<file path="config.mk">
export PLATFORM = ihp-sg13g2
export DESIGN_NAME = output_port_scheduler_flat
export DESIGN_NICKNAME = d
export VERILOG_FILES = /design/src/rtl/output_port_scheduler_if.sv /design/src/rtl/output_port_scheduler.sv /design/src/flat_wrapper.sv
export SDC_FILE = /design/constraint.sdc
export NUM_CORES = 1
export LEC_CHECK = 0
export BUFFER_PORTS_ARGS = -buffer_cell sg13g2_buf_2
export CAP_MARGIN = 10
export CORE_ASPECT_RATIO = 1.4
export CORE_MARGIN = 24
export CORE_UTILIZATION = 61
export CTS_BUF_LIST = sg13g2_buf_8 sg13g2_buf_16
export DETAILED_ROUTE_END_ITERATION = 6
export PLACE_DENSITY = 0.83
export SETUP_SLACK_MARGIN = 0.1
export SLEW_MARGIN = 5
export SYNTH_ARGS = -nofsm -noshare
export SYNTH_HDL_FRONTEND = slang
export SYNTH_SLANG_ARGS = --single-unit
</file>
<file path="constraint.sdc">
create_clock -name clk -period 3.3 [get_ports clk]
set_input_delay 0.33 -clock clk [delete_from_list [all_inputs] [get_ports clk]]
set_output_delay 0.33 -clock clk [all_outputs]
set_load 0.05 [all_outputs]
</file>
<file path="src/rtl/output_port_scheduler_if.sv">
// Request/grant and credit-return signals between the input side, the downstream
// credit source and the output port scheduler.
interface output_port_scheduler_if #(
   parameter int NUM_PORTS = 5,
   parameter int NUM_VC    = 4,
   parameter int VC_BITS   = $clog2(NUM_VC)
);
   logic [NUM_PORTS-1:0] req;
   logic [VC_BITS-1:0]   req_vc [NUM_PORTS];
   logic [NUM_PORTS-1:0] req_tail;
   logic                 credit_valid;
   logic [VC_BITS-1:0]   credit_vc;
   logic [NUM_PORTS-1:0] grant;
   logic                 grant_valid;
   logic [VC_BITS-1:0]   grant_vc;
   logic                 locked;
   logic [NUM_VC-1:0]    vc_has_credit;
   logic                 credit_err;

   modport master (
      output req, req_vc, req_tail, credit_valid, credit_vc,
      input  grant, grant_valid, grant_vc, locked, vc_has_credit, credit_err
   );

   modport slave (
      input  req, req_vc, req_tail, credit_valid, credit_vc,
      output grant, grant_valid, grant_vc, locked, vc_has_credit, credit_err
   );
endinterface

</file>
<file path="src/rtl/output_port_scheduler.sv">
// Round-robin switch allocator for one output port: wormhole locking for multi-flit
// packets and per-VC downstream credit counters.
module output_port_scheduler #(
   parameter int NUM_PORTS = 5,
   parameter int NUM_VC    = 4,
   parameter int BUF_DEPTH = 4,
   parameter int VC_BITS   = $clog2(NUM_VC),
   parameter int CNT_BITS  = $clog2(BUF_DEPTH + 1)
) (
   input logic                clk,
   input logic                reset,
   output_port_scheduler_if.slave bus
);
   localparam int PTR_BITS = (NUM_PORTS > 1) ? $clog2(NUM_PORTS) : 1;

   typedef enum logic {IDLE, LOCKED} state_t;

   state_t               state_reg;
   logic [PTR_BITS-1:0]  owner_reg;
   logic [PTR_BITS-1:0]  rr_ptr_reg;
   logic [VC_BITS-1:0]   owner_vc_reg;
   logic [CNT_BITS-1:0]  credit_reg [NUM_VC];
   logic                 credit_err_reg;

   logic [NUM_VC-1:0]    has_credit;
   logic [NUM_VC-1:0]    xfer_on_vc;
   logic [NUM_VC-1:0]    ret_on_vc;
   logic [NUM_VC-1:0]    overflow;
   logic [NUM_PORTS-1:0] eligible;
   logic [NUM_PORTS-1:0] grant_next;
   logic [PTR_BITS-1:0]  win_port;
   logic [VC_BITS-1:0]   xfer_vc;
   logic                 xfer;
   logic                 xfer_tail;
   logic                 found;
   int                   cand;

   genvar gi;
   generate
      for (gi = 0; gi < NUM_VC; gi++) begin : g_vc
         assign has_credit[gi] = (credit_reg[gi] != '0);
         assign xfer_on_vc[gi] = xfer && (xfer_vc == VC_BITS'(gi));
         assign ret_on_vc[gi]  = bus.credit_valid && (bus.credit_vc == VC_BITS'(gi));
         // A return that coincides with a send on the same VC is a net no-op, never an overflow.
         assign overflow[gi]   = ret_on_vc[gi] && !xfer_on_vc[gi] &&
                                 (credit_reg[gi] == CNT_BITS'(BUF_DEPTH));
      end
      for (gi = 0; gi < NUM_PORTS; gi++) begin : g_port
         assign eligible[gi] = bus.req[gi] && has_credit[bus.req_vc[gi]];
      end
   endgenerate

   always_comb begin
      grant_next = '0;
      win_port   = owner_reg;
      found      = 1'b0;
      cand       = 0;
      if (state_reg == IDLE) begin
         for (int k = 1; k <= NUM_PORTS; k++) begin
            cand = int'(rr_ptr_reg) + k;
            if (cand >= NUM_PORTS) cand = cand - NUM_PORTS;
            if (!found && eligible[PTR_BITS'(cand)]) begin
               found    = 1'b1;
               win_port = PTR_BITS'(cand);
            end
         end
         grant_next[win_port] = found;
      end else begin
         grant_next[owner_reg] = bus.req[owner_reg] && has_credit[owner_vc_reg];
      end
   end

   assign xfer      = |grant_next;
   assign xfer_vc   = (state_reg == IDLE) ? bus.req_vc[win_port] : owner_vc_reg;
   assign xfer_tail = bus.req_tail[win_port];

   always_ff @(posedge clk) begin
      if (reset) begin
         state_reg      <= IDLE;
         owner_reg      <= '0;
         owner_vc_reg   <= '0;
         rr_ptr_reg     <= PTR_BITS'(NUM_PORTS - 1);
         credit_err_reg <= 1'b0;
      end else begin
         if (|overflow) credit_err_reg <= 1'b1;
         if (xfer) begin
            if (xfer_tail) begin
               state_reg  <= IDLE;
               rr_ptr_reg <= win_port;
            end else if (state_reg == IDLE) begin
               state_reg    <= LOCKED;
               owner_reg    <= win_port;
               owner_vc_reg <= xfer_vc;
            end
         end
      end
   end

   always_ff @(posedge clk) begin
      for (int v = 0; v < NUM_VC; v++) begin
         if (reset)
            credit_reg[v] <= CNT_BITS'(BUF_DEPTH);
         else if (xfer_on_vc[v] && !ret_on_vc[v])
            credit_reg[v] <= credit_reg[v] - CNT_BITS'(1);
         else if (ret_on_vc[v] && !xfer_on_vc[v] && !overflow[v])
            credit_reg[v] <= credit_reg[v] + CNT_BITS'(1);
      end
   end

   assign bus.grant         = grant_next;
   assign bus.grant_valid   = xfer;
   assign bus.grant_vc      = xfer ? xfer_vc : '0;
   assign bus.locked        = (state_reg == LOCKED);
   assign bus.vc_has_credit = has_credit;
   assign bus.credit_err    = credit_err_reg;
endmodule

</file>
<file path="src/flat_wrapper.sv">
// flat-port wrapper written by rule: the top's interface ports become plain ports
module output_port_scheduler_flat 
#(
   parameter int NUM_PORTS = 5,
   parameter int NUM_VC    = 4,
   parameter int BUF_DEPTH = 4,
   parameter int VC_BITS   = $clog2(NUM_VC),
   parameter int CNT_BITS  = $clog2(BUF_DEPTH + 1)
)
  (clk, reset, bus_req, bus_req_vc, bus_req_tail, bus_credit_valid, bus_credit_vc, bus_grant, bus_grant_valid, bus_grant_vc, bus_locked, bus_vc_has_credit, bus_credit_err);
  output_port_scheduler_if #(.NUM_PORTS(NUM_PORTS), .NUM_VC(NUM_VC), .VC_BITS(VC_BITS)) bus_i ();
  input logic clk;
  input logic reset;
  input wire logic [$bits(bus_i.req)-1:0] bus_req;
  input wire logic [$bits(bus_i.req_vc)-1:0] bus_req_vc;
  input wire logic [$bits(bus_i.req_tail)-1:0] bus_req_tail;
  input wire logic [$bits(bus_i.credit_valid)-1:0] bus_credit_valid;
  input wire logic [$bits(bus_i.credit_vc)-1:0] bus_credit_vc;
  output wire logic [$bits(bus_i.grant)-1:0] bus_grant;
  output wire logic [$bits(bus_i.grant_valid)-1:0] bus_grant_valid;
  output wire logic [$bits(bus_i.grant_vc)-1:0] bus_grant_vc;
  output wire logic [$bits(bus_i.locked)-1:0] bus_locked;
  output wire logic [$bits(bus_i.vc_has_credit)-1:0] bus_vc_has_credit;
  output wire logic [$bits(bus_i.credit_err)-1:0] bus_credit_err;
  assign bus_i.req = bus_req;
  assign bus_i.req_vc = {>>{bus_req_vc}};
  assign bus_i.req_tail = bus_req_tail;
  assign bus_i.credit_valid = bus_credit_valid;
  assign bus_i.credit_vc = bus_credit_vc;
  assign bus_grant = bus_i.grant;
  assign bus_grant_valid = bus_i.grant_valid;
  assign bus_grant_vc = bus_i.grant_vc;
  assign bus_locked = bus_i.locked;
  assign bus_vc_has_credit = bus_i.vc_has_credit;
  assign bus_credit_err = bus_i.credit_err;
  output_port_scheduler #(.NUM_PORTS(NUM_PORTS), .NUM_VC(NUM_VC), .BUF_DEPTH(BUF_DEPTH), .VC_BITS(VC_BITS), .CNT_BITS(CNT_BITS)) u_core (.clk(clk), .reset(reset), .bus(bus_i));
endmodule
</file>
-- Word level (Yosys, flattened, before mapping)
Memory sizes are Yosys's and may differ from the RTL's.
Cells that the tools add are included.
- bits of input ports: 25
- memories kept: 1
- register bits: 10
- memory bits (writable): 12
- word-level logic and storage cells: 238
- output and inout bits: 14
- memories (memory ; words ; bits a word ; read ports ; clocked after Yosys merged registers in ; write ports ; RTL line ; RTL):
    u_core.credit_reg ; 4 ; 3 ; 4 ; 0 ; 4 ; output_port_scheduler.sv:22 ; logic [CNT_BITS-1:0] credit_reg [NUM_VC];
- reductions and logical operators: 62
- equal/unequal tests: 10
- muxes and demuxes: 107
- add/subtract/negate cells: 18
- $lt $le $gt $ge: 22
- bitwise gates (word level): 13
- operators by type and width (kind ; number):
    two-way mux 3 bit ; 25
    two-way mux 1 bit ; 61
    logical AND 1 bit ; 36
    < comparator 3 x 5 -> 1 bit, second input constant ; 5
    binary-select mux 1 bit (select 3 bit) ; 7
    greater-or-equal comparator 4 x 3 -> 1 bit, second input constant ; 5
    < comparator 2 x 3 -> 1 bit, second input constant ; 6
    logical NOT 1 bit ; 16
    subtractor 3 bit, second input constant ; 5
    adder 3 x 1 -> 3 bit, second input constant ; 4
    binary-select mux 1 bit (select 2 bit) ; 6
    equality test 3 bit, second input constant ; 4
    < comparator 3 x 4 -> 1 bit, second input constant ; 3
    nonzero test 3 bit ; 4
    subtractor 3 x 1 -> 3 bit, second input constant ; 4
    bitwise AND 5 bit ; 2
    adder 3 x 2 -> 4 bit, second input constant ; 2
    adder 3 x 3 -> 4 bit, second input constant ; 2
    equality test 2 bit, second input constant ; 4
    two-way mux 2 bit ; 4
    bitwise OR 1 bit ; 8
    binary-select mux 2 bit (select 3 bit) ; 1
    demux 1 bit (select 3 bit) ; 2
    greater-or-equal comparator 3 x 1 -> 1 bit, second input constant ; 2
    other kinds (11) ; 14

-- Logic depth before layout (Yosys ltp)
Gate-level depths: netlist (run 1).
An unclocked memory read counts as a cell.
- depth in word-level cells: 44
- mapped depth: 22
- gate-level depth less buffers: 16

-- Worst setup path before layout (run 1)
OpenSTA, ideal clock, no wires.
- path kind: register -> register
- start: mem u_core.credit_reg[3][1] in the netlist's numbering
- end: mem u_core.credit_reg[1][1] in the netlist's numbering
- arrival time: 2.999 ns
- stages on the path, launching flop included: 20
- required time: 3.182 ns
- slack: 0.183 ns
- setup time: 0.118 ns
- clock period less this slack: 3.117 ns
- path through: dfrbpq_1 -> buf_8 -> nor3_2 -> inv_2 -> and4_1 -> or4_1 -> a22oi_1 -> a21oi_2 -> nor4_2 -> and2_1 -> buf_8 -> a22oi_1 -> a221oi_1 -> buf_4 -> mux4_1 -> a221oi_1 -> or4_1 -> buf_4 -> mux2_1 -> mux2_1
- RTL lines (item ; RTL line):
    start: declaration ; output_port_scheduler.sv:22

==> results of run 1 <==
logic make-up (layout without fill, tap and decap cells):
family / count (synthesis) / count (layout)
other: 1 / 22
buffers and inverters: 64 / 152
muxes: 19 / 19
and+or+nand+nor: 217 / 217
xor gates and xnor gates: 4 / 4
AOI/OAI and AO/OA: 97 / 97
DFF: 22 / 22
worst max-delay path, stage by stage, from the launching register on:
cell      delay (ps)
dfrbpq_2         200
nor3_2           190
inv_2             80
and4_1           120
or4_1            240
a22oi_1          160
buf_2            130
and2_2           110
nand4_1          170
and3_1           130
a221oi_1         150
buf_4            150
mux4_1           250
a221oi_1         220
buf_2            150
nor2_2            50
buf_8            110
repair_timing:
item / in CTS / in global routing
endpoints found under the setup margin: 13 / 20
pin swaps: 6 / 30
setup buffers: 12 / 40
hold buffers: 0 / 0
gates resized for setup: 2 / 35
worst max-delay path by stage:
stage                                            startpoint                           endpoint  slack, ps
final                     u_core.credit_reg[3][0]$_DFFE_PP_                    bus_grant_vc[0]        190
after global routing      u_core.credit_reg[3][0]$_DFFE_PP_                    bus_grant_vc[0]         -1
after CTS                 u_core.credit_reg[3][0]$_DFFE_PP_                    bus_grant_vc[1]        100
after detailed placement  u_core.credit_reg[3][0]$_DFFE_PP_  u_core.credit_reg[3][1]$_DFFE_PP_        -90
after global placement    u_core.credit_reg[0][2]$_DFFE_PP_  u_core.credit_reg[3][1]$_DFFE_PP_         -7
after floorplan           u_core.credit_reg[3][1]$_DFFE_PP_  u_core.credit_reg[1][1]$_DFFE_PP_        180
synthesized netlist by cell type, drive strengths merged (2+ instances only):
cell,number
a21o,12
a21oi,24
a221oi,14
a22oi,20
and2,19
and3,5
and4,7
buf,36
dfrbpq,22
inv,28
mux2,16
mux4,3
nand2,33
nand2b,16
nand3,15
nand3b,3
nand4,4
nor2,52
nor2b,14
nor3,25
nor4,12
o21ai,27
or2,7
or3,2
or4,3
xnor2,4
layer usage:
metal / wire [um] / vias up
Metal1: - / 1713
Metal2: 7010 / 1569
Metal3: 4200 / 271
Metal4: 1670 / 4
Metal5: 19 / -
report_power, final:
part | internal [uW] | switching [uW]
Combinational | 863 | 1050
Clock | 114 | 75.6
Sequential | 473 | 55.1
Total | 1450 | 1190
area by class of cell:
| type | instances | area, um2 | area share, % |
|---|---|---|---|
| multi-input cells | 337 | 3630 | 58.9 |
| flip-flops and latches | 22 | 1090 | 17.7 |
| repair buffers | 117 | 991 | 16.1 |
| tie cells | 22 | 160 | 2.59 |
| inverters | 28 | 156 | 2.54 |
| clock buffers | 5 | 118 | 1.92 |
| clock inverters | 2 | 10.9 | 0.177 |
stage by stage:
step	hold slack [ps]	util (%)	instances
after floorplan	349	-	445
after global placement	309	66.8	474
after detailed placement	309	66.8	474
after CTS	317	69.8	493
after global routing	341	75.2	533
final	314	75.2	533
==> impl_metrics.ini, run 1 <==
[worst_setup_path]
cp_max_fo = 5
start_kind = flip-flop
end_kind = primary output
r2r_cells = 19
arrival_ps = 2780
r2r-start = u_core.credit_reg[3][0]$_DFFE_PP_
rrSetupSlack_ps = 220
r2r-end = u_core.credit_reg[3][2]$_DFFE_PP_
critPathKind = flip-flop to primary output
cp.required_ps = 2970

[layout]
antennaDiodeCount = 0
fin_nets = 558
largest_reg_flops = 12
synthToLayoutAreaGrowth_pct = 20.0
nFillCells = 391
post-route-cell-area_mm2 = 0.00615
layout_commonest_cell = buf_1
layout_common_cells = 64 x buf_1, 48 x buf_2, 46 x nor2_1
drive_above_1_share_pct = 18.8

[drt]
wire_per_inst_um = 24.2
via_per_inst = 6.67
post-route-drc-count = 0
drtAntennaViolNets = 0
totalWireLength_um = 12900
drtIter0Drc = 455
drtPass1Iterations = 4
vias = 3557

[hold_path]
holdCritStartpoint = u_core.bus.credit_err$_SDFFE_PP0P_
worstHoldPathCells = 2
min_to = u_core.bus.credit_err$_SDFFE_PP0P_
holdCritPathClass = flip-flop to flip-flop

[die]
die_w_um = 125
die_h_um = 156
coreArea_mm2 = 0.00818
tap_cells = 0
start_util_pct = 62.7
rows = 28
io_pins = 39
die-area_mm2 = 0.0196

[timing]
layout_setup_ws_ps = 187
post-route-period-util_pct = 94.3
max_slew_margin_pct = 88.2
hold_viol = 0
finalMaxSlewViolations = 0
period_needed_ps = 3110
drv_fanout = 0
setup_tns_ps = 0
fmaxAchievable_mhz = 321
worst_pin_slew_ps = 296
final.setup_skew_ps = 6.09
setup_violations = 0

[clocking]
ctsRootBufferMaster = buf_8
h-tree-depth = 2
cts_buffers = 5
clk_latency_ps = 150
tritoncts = built
cts_buffer_depth = 2
numClockSinks = 22
clkSlewWorstSetupHoldPaths_ps = 30

[grt]
antenna_found_initial = 0
grt_max_degree = 9
metal2_usage_pct = 25.5
grtUsageTotal_pct = 8.46
grt_pass1_vias = 2985
grt_use_metal4_pct = 1.37
use_metal3_pct = 9.29
grt_pass1_wl_um = 19000
busiest_layer = Metal2
gr-total-overflow = 0

[placed_design]
place_area_mm2 = 0.00546
globalplace.congestion = 0.528
dp_hpwl_um = 9850
place_ws_ps = -86.6
port-buffer-count = 38

[yosys]
netlist_area_mm2 = 0.00513
synth_comb_area_leader = simple AND/OR/NAND/NOR gates
synth_largest_area_cell = dfrbpq_1
synth_simple_gate_area_share_pct = 39.5
synthMuxAreaShare_pct = 7.89
synth_cell_types = 37
synth_top_area_share_pct = 21.0
synth-main-ff-cell = dfrbpq_1
synth_compound_area_share_pct = 20.3
syn_area_per_cell_um2 = 12.1
synth_xor_area_share_pct = 1.13
synth_seq_area_share_pct = 21.0
yosys-top-cells-area = dfrbpq_1 21%, nor2_1 6.9%, mux2_1 5.7%
ys_ff_latch = 22
synth_cells = 424
synth_warnings = 1

[status]
outcome = finished clean

[power]
power_uw = 2640
power_leakage_uw = 0.161
power_density_mw_per_mm2 = 428
peakVddDrop_mv = 5.54

[flow_run]
drv_cap = 0
(Power assumes the default switching activity.)
==> run 2: changes to the inputs <==
--- a/config.mk
+++ b/config.mk
@@ -9,10 +9,10 @@
 export CAP_MARGIN = 10
 export CORE_ASPECT_RATIO = 1.4
 export CORE_MARGIN = 24
-export CORE_UTILIZATION = 61
-export CTS_BUF_LIST = sg13g2_buf_8 sg13g2_buf_16
+export CORE_UTILIZATION = 34
+export CTS_BUF_LIST = sg13g2_buf_8
 export DETAILED_ROUTE_END_ITERATION = 6
-export PLACE_DENSITY = 0.83
+export REMOVE_ABC_BUFFERS = 1
 export SETUP_SLACK_MARGIN = 0.1
 export SLEW_MARGIN = 5
 export SYNTH_ARGS = -nofsm -noshare
==> impl_metrics.ini, run 2 (synthesized netlist as in run 1, its figures left out) <==
[status]
outcome = finished clean

[placed_design]
globalplace.congestion = 0.511
port-buffer-count = 38
place_area_mm2 = 0.00557
dp_hpwl_um = 10900
place_inst = 488
place_ws_ps = -3.95

[die]
die_w_um = 152
tap_cells = 0
start_util_pct = 35.4
coreArea_mm2 = 0.0145
io_pins = 39
die_h_um = 193
die-area_mm2 = 0.0293
rows = 37

[worst_setup_path]
start_kind = flip-flop
r2r-start = u_core.credit_reg[1][2]$_DFFE_PP_
rrSetupSlack_ps = 200
r2r_cells = 20
crit_path_end = bus_grant_vc[0]
cp.required_ps = 2970
cp_max_fo = 5
arrival_ps = 2810
end_kind = primary output
r2r-end = u_core.credit_reg[0][2]$_DFFE_PP_
critical_path.startpoint = u_core.credit_reg[1][2]$_DFFE_PP_
critPathKind = flip-flop to primary output

[layout]
layout.cells.non_filler = 538
drive_above_1_share_pct = 15.8
fin_nets = 563
layout_commonest_cell = buf_1
antennaDiodeCount = 0
largest_reg_flops = 12
layout_common_cells = 70 x buf_1, 48 x nor2_1, 48 x buf_2
synthToLayoutAreaGrowth_pct = 19.6
post-route-cell-area_mm2 = 0.00613
nFillCells = 972

[power]
internal-power_uw = 1450
peakVddDrop_mv = 2.52
power_uw = 2640
p_comb_share_pct = 73.4
swShare_pct = 45.3
power_switching_uw = 1200
power_leakage_uw = 0.539
power_density_mw_per_mm2 = 431
pwr-share-clk_pct = 7.2
share_seq_of_total_power_pct = 19.4

[grt]
gr-total-overflow = 0
grtUsageTotal_pct = 5.99
grt_max_degree = 9
grt_pass1_vias = 3266
grt_pass1_wl_um = 20400
antenna_found_initial = 0

[timing]
max_slew_margin_pct = 87.7
fmaxAchievable_mhz = 319
layout_setup_ws_ps = 162
worst_pin_slew_ps = 308
final.setup_skew_ps = 2.56
drv_fanout = 0
period_needed_ps = 3140
setup_violations = 0
grt_setup_unrepaired = true
finalMaxSlewViolations = 0
post-route-period-util_pct = 95.1
hold_viol = 0

[clocking]
cts_buffers = 5
clkSlewWorstSetupHoldPaths_ps = 30
h-tree-depth = 2
ctsRootBufferMaster = buf_8
numClockSinks = 22
tritoncts = built
cts_buffer_depth = 2
clk_latency_ps = 140

[drt]
drtAntennaViolNets = 0
totalWireLength_um = 13500
drtIter0Drc = 278
vias = 3441
wire_per_inst_um = 25.1
post-route-drc-count = 0
drtPass1Iterations = 5
via_per_inst = 6.40

[hold_path]
holdCritPathClass = flip-flop to flip-flop

[flow_run]
drv_cap = 0
[run 2: cell count changes in the layout (fill, tap and decap cells not counted), moves of 2 or more]
| cell | change |
|---|---|
| and2_2 | -2 |
| dfrbpq_1 | +4 |
| dfrbpq_2 | -4 |
| nand2_2 | -2 |
| and2_1 | +2 |
| nor2_2 | -2 |
| nor2_1 | +2 |
| buf_1 | +6 |
| nand2_1 | +2 |
[run 2: power by group through the flow]
stage          Combinational, uW  Clock [uW]  Sequential (uW)
2_1_floorplan               1220           0              544
3_3_place_gp                1700           0              513
3_5_place_dp                1720           0              513
4_1_cts                     1740         196              510
5_1_grt                     2100         205              521
6_report                    1940         191              513
[run 2: stage by stage]
stage	setup TNS [ps]	hold slack, ps	utilization, %
6_report	0	319	42.3
5_1_grt	-8.24	344	42.3
4_1_cts	0	324	39.6
3_5_place_dp	-3.95	315	38.4
3_3_place_gp	0	310	38.4
2_1_floorplan	-197	318	-
[run 2: what timing repair did]
action                                  CTS  global route
hold buffers                              0             0
setup buffers                             5            38
resized for setup                         1            23
pin swaps                                 3            29
endpoints found under the setup margin    3            23
[run 2: final cells by class]
type | instances | area, um2 | share of cell area [%]
clock buffers | 5 | 118 | 1.92
clock inverters | 2 | 10.9 | 0.178
tie cells | 22 | 160 | 2.60
flip-flops and latches | 22 | 1090 | 17.7
repair buffers | 122 | 1010 | 16.5
multi-input cells | 337 | 3590 | 58.6
inverters | 28 | 154 | 2.51
[run 2: layer usage]
| metal | wire length [um] | GRT usage (%) | vias up |
|---|---|---|---|
| Metal1 | - | - | 1723 |
| Metal2 | 7430 | 17.2 | 1533 |
| Metal3 | 4780 | 7.78 | 183 |
| Metal4 | 1290 | 0.362 | 2 |
| Metal5 | 12 | 0 | - |
[run 2: worst min path at each step]
stage | from | endpoint | slack, ps | cells after the start
2_1_floorplan | u_core.credit_reg[3][0]$_DFFE_PP_ | u_core.credit_reg[3][0]$_DFFE_PP_ | 320 | 1
3_3_place_gp | u_core.bus.credit_err$_SDFFE_PP0P_ | u_core.bus.credit_err$_SDFFE_PP0P_ | 310 | 2
3_5_place_dp | u_core.bus.credit_err$_SDFFE_PP0P_ | u_core.bus.credit_err$_SDFFE_PP0P_ | 310 | 2
4_1_cts | u_core.bus.credit_err$_SDFFE_PP0P_ | u_core.bus.credit_err$_SDFFE_PP0P_ | 320 | 2
5_1_grt | u_core.bus.credit_err$_SDFFE_PP0P_ | u_core.bus.credit_err$_SDFFE_PP0P_ | 340 | 2
6_report | u_core.bus.credit_err$_SDFFE_PP0P_ | u_core.bus.credit_err$_SDFFE_PP0P_ | 320 | 2
[run 2: worst max-delay path: stages, from the launching register on]
cell,delay (ps)
dfrbpq_2,200
nor3_2,190
buf_2,140
buf_1,80
nor4_2,40
or4_1,200
a22oi_1,200
a21oi_2,130
nor4_2,210
and2_1,140
a22oi_1,90
a221oi_1,160
buf_4,150
mux4_1,240
a221oi_1,180
buf_2,140
nor2_1,60
buf_8,110
==> run 3: changes to the inputs <==
--- a/config.mk
+++ b/config.mk
@@ -12,6 +12,7 @@
 export CORE_UTILIZATION = 34
 export CTS_BUF_LIST = sg13g2_buf_8
 export DETAILED_ROUTE_END_ITERATION = 6
+export PLACE_DENSITY_LB_ADDON = 0.2
 export REMOVE_ABC_BUFFERS = 1
 export SETUP_SLACK_MARGIN = 0.1
 export SLEW_MARGIN = 5
==> impl_metrics.ini, run 3 (synthesized netlist as in run 1, its figures left out) <==
[power]
power_leakage_uw = 0.541
power_switching_uw = 1210
internal-power_uw = 1470
swShare_pct = 45.1
p_comb_share_pct = 73.2
share_seq_of_total_power_pct = 19.7
power_density_mw_per_mm2 = 440
pwr-share-clk_pct = 7.1
peakVddDrop_mv = 5.80

[clocking]
clkSlewWorstSetupHoldPaths_ps = 30
h-tree-depth = 2
cts_buffers = 5
tritoncts = built
ctsRootBufferMaster = buf_8
cts_hold_buf = 0
numClockSinks = 22
clk_latency_ps = 140
cts_buffer_depth = 2

[grt]
antenna_found_initial = 0
gr-total-overflow = 0
grt_pass1_wl_um = 20600
grt_pass1_vias = 3109
grtUsageTotal_pct = 6.13
grt_max_degree = 9

[layout]
fin_nets = 551
post-route-cell-area_mm2 = 0.00607
antennaDiodeCount = 0
largest_reg_flops = 12
synthToLayoutAreaGrowth_pct = 18.4
layout_common_cells = 55 x buf_1, 50 x buf_2, 47 x nor2_1
layout_commonest_cell = buf_1
drive_above_1_share_pct = 17.5

[drt]
drtIter0Drc = 294
via_per_inst = 6.57
wire_per_inst_um = 26.3
totalWireLength_um = 13800
post-route-drc-count = 0
drtPass1Iterations = 4
drtAntennaViolNets = 0
vias = 3457

[worst_setup_path]
slowest_stage = or4_1
path_common_cell = buf_2
cp.required_ps = 3330
cp_max_fo = 6
start_kind = flip-flop
r2r_cells = 18
crit_family = simple AND/OR/NAND/NOR gates
arrival_ps = 3110
r2r-start = u_core.credit_reg[3][0]$_DFFE_PP_
r2r-end = u_core.credit_reg[1][1]$_DFFE_PP_
max_stage_delay_ps = 270
cp_num_buf_inv = 4
critPathKind = flip-flop to flip-flop
rrSetupSlack_ps = 220
end_kind = flip-flop
critical_path.cell_chain = nor3_2 -> buf_2 -> nor3_1 -> or4_1 -> a22oi_1 -> nand2_2 -> nor4_2 -> buf_2 -> o21ai_1 -> o21ai_1 -> a22oi_1 -> buf_2 -> nor4_2 -> a221oi_1 -> buf_2 -> or4_1 -> mux2_1 -> mux2_1

[die]
io_pins = 39
tap_cells = 0
rows = 37
die_w_um = 152
die-area_mm2 = 0.0293
start_util_pct = 35.4
coreArea_mm2 = 0.0145
die_h_um = 193

[timing]
final.setup_skew_ps = 2.29
fin_hold_ws_ps = 336
setup_violations = 0
max_slew_margin_pct = 86.5
grt_setup_unrepaired = true
hold_viol = 0
layout_setup_ws_ps = 221
fmaxAchievable_mhz = 325
period_needed_ps = 3080
drv_fanout = 0
post-route-period-util_pct = 93.3
finalMaxSlewViolations = 0
worst_pin_slew_ps = 340

[placed_design]
port-buffer-count = 38
place_area_mm2 = 0.00549
globalplace.congestion = 0.508
place_ws_ps = -16.0
dp_hpwl_um = 11100

[status]
outcome = finished clean

[hold_path]
min_to = u_core.credit_reg[2][0]$_SDFFCE_PN0P_
holdCritPathClass = flip-flop to flip-flop
worstHoldPathCells = 1
holdCritStartpoint = u_core.credit_reg[2][0]$_SDFFCE_PN0P_

[flow_run]
drv_cap = 0
==> run 3: cell types whose count changed in the layout (fill, tap and decap cells not counted), moves of 2 or more <==
cell | previous run | this run
nand2_2 | 1 | 3
buf_8 | 6 | 8
dfrbpq_2 | 4 | 6
nor4_1 | 6 | 8
buf_2 | 48 | 50
dfrbpq_1 | 18 | 16
nand2_1 | 32 | 30
nor4_2 | 6 | 4
buf_1 | 70 | 55
==> run 3: repair_timing <==
| action | 4_1_cts | 5_1_grt |
|---|---|---|
| setup endpoints to repair | 17 | 20 |
| pin swaps | 7 | 30 |
| gates resized for setup | 2 | 24 |
| setup buffers | 10 | 32 |
==> run 3: worst max path at each step <==
stage / endpoint / slack [ps] / from / cells past startpoint
3_5_place_dp: u_core.credit_reg[3][1]$_DFFE_PP_ / -20 / u_core.credit_reg[2][0]$_SDFFCE_PN0P_ / 17
4_1_cts: bus_grant_vc[0] / 120 / u_core.credit_reg[2][1]$_SDFFCE_PN0P_ / 16
5_1_grt: bus_grant_vc[0] / 10 / u_core.credit_reg[0][0]$_DFFE_PP_ / 17
6_report: u_core.credit_reg[1][1]$_DFFE_PP_ / 220 / u_core.credit_reg[3][0]$_DFFE_PP_ / 18
3_3_place_gp: u_core.credit_reg[3][1]$_DFFE_PP_ / 10 / u_core.credit_reg[2][0]$_SDFFCE_PN0P_ / 17
2_1_floorplan: bus_grant_vc[1] / -50 / u_core.credit_reg[2][0]$_SDFFCE_PN0P_ / 13
==> run 3: stage by stage <==
stage | std cells | power, uW | util, % | TNS, ps
floorplan | 409 | 1760 | - | -197
global placement | 477 | 2220 | 37.9 | 0
detailed placement | 477 | 2220 | 37.9 | -31.8
CTS | 494 | 2480 | 39.4 | 0
global route | 526 | 2860 | 41.9 | 0
finish | 526 | 2670 | 41.9 | 0
==> run 3: metal layers <==
metal,wire (um),up-vias,part of all wire [%],GRT usage [%]
Metal4,934,0,6.7,0.0945
Metal3,5260,164,38,8.21
Metal1,-,1698,-,-
Metal5,0,-,0,0
Metal2,7650,1595,55,17.5
==> run 3: cell type report <==
cell class                 count  area [um2]
clock buffer                   5         118
timing repair buffer         110         953
fill                         988        8430
multi-input combinational    337        3580
sequential                    22        1090
clock inverter                 2        10.9
tie                           22         160
inverter                      28         156
==> run 3: power by group through the flow <==
| stage | registers, uW | clock network (uW) | logic [uW] |
|---|---|---|---|
| floorplan | 544 | 0 | 1220 |
| global placement | 528 | 0 | 1700 |
| detailed placement | 528 | 0 | 1700 |
| CTS | 525 | 196 | 1760 |
| global route | 535 | 209 | 2120 |
| finish | 527 | 190 | 1960 |
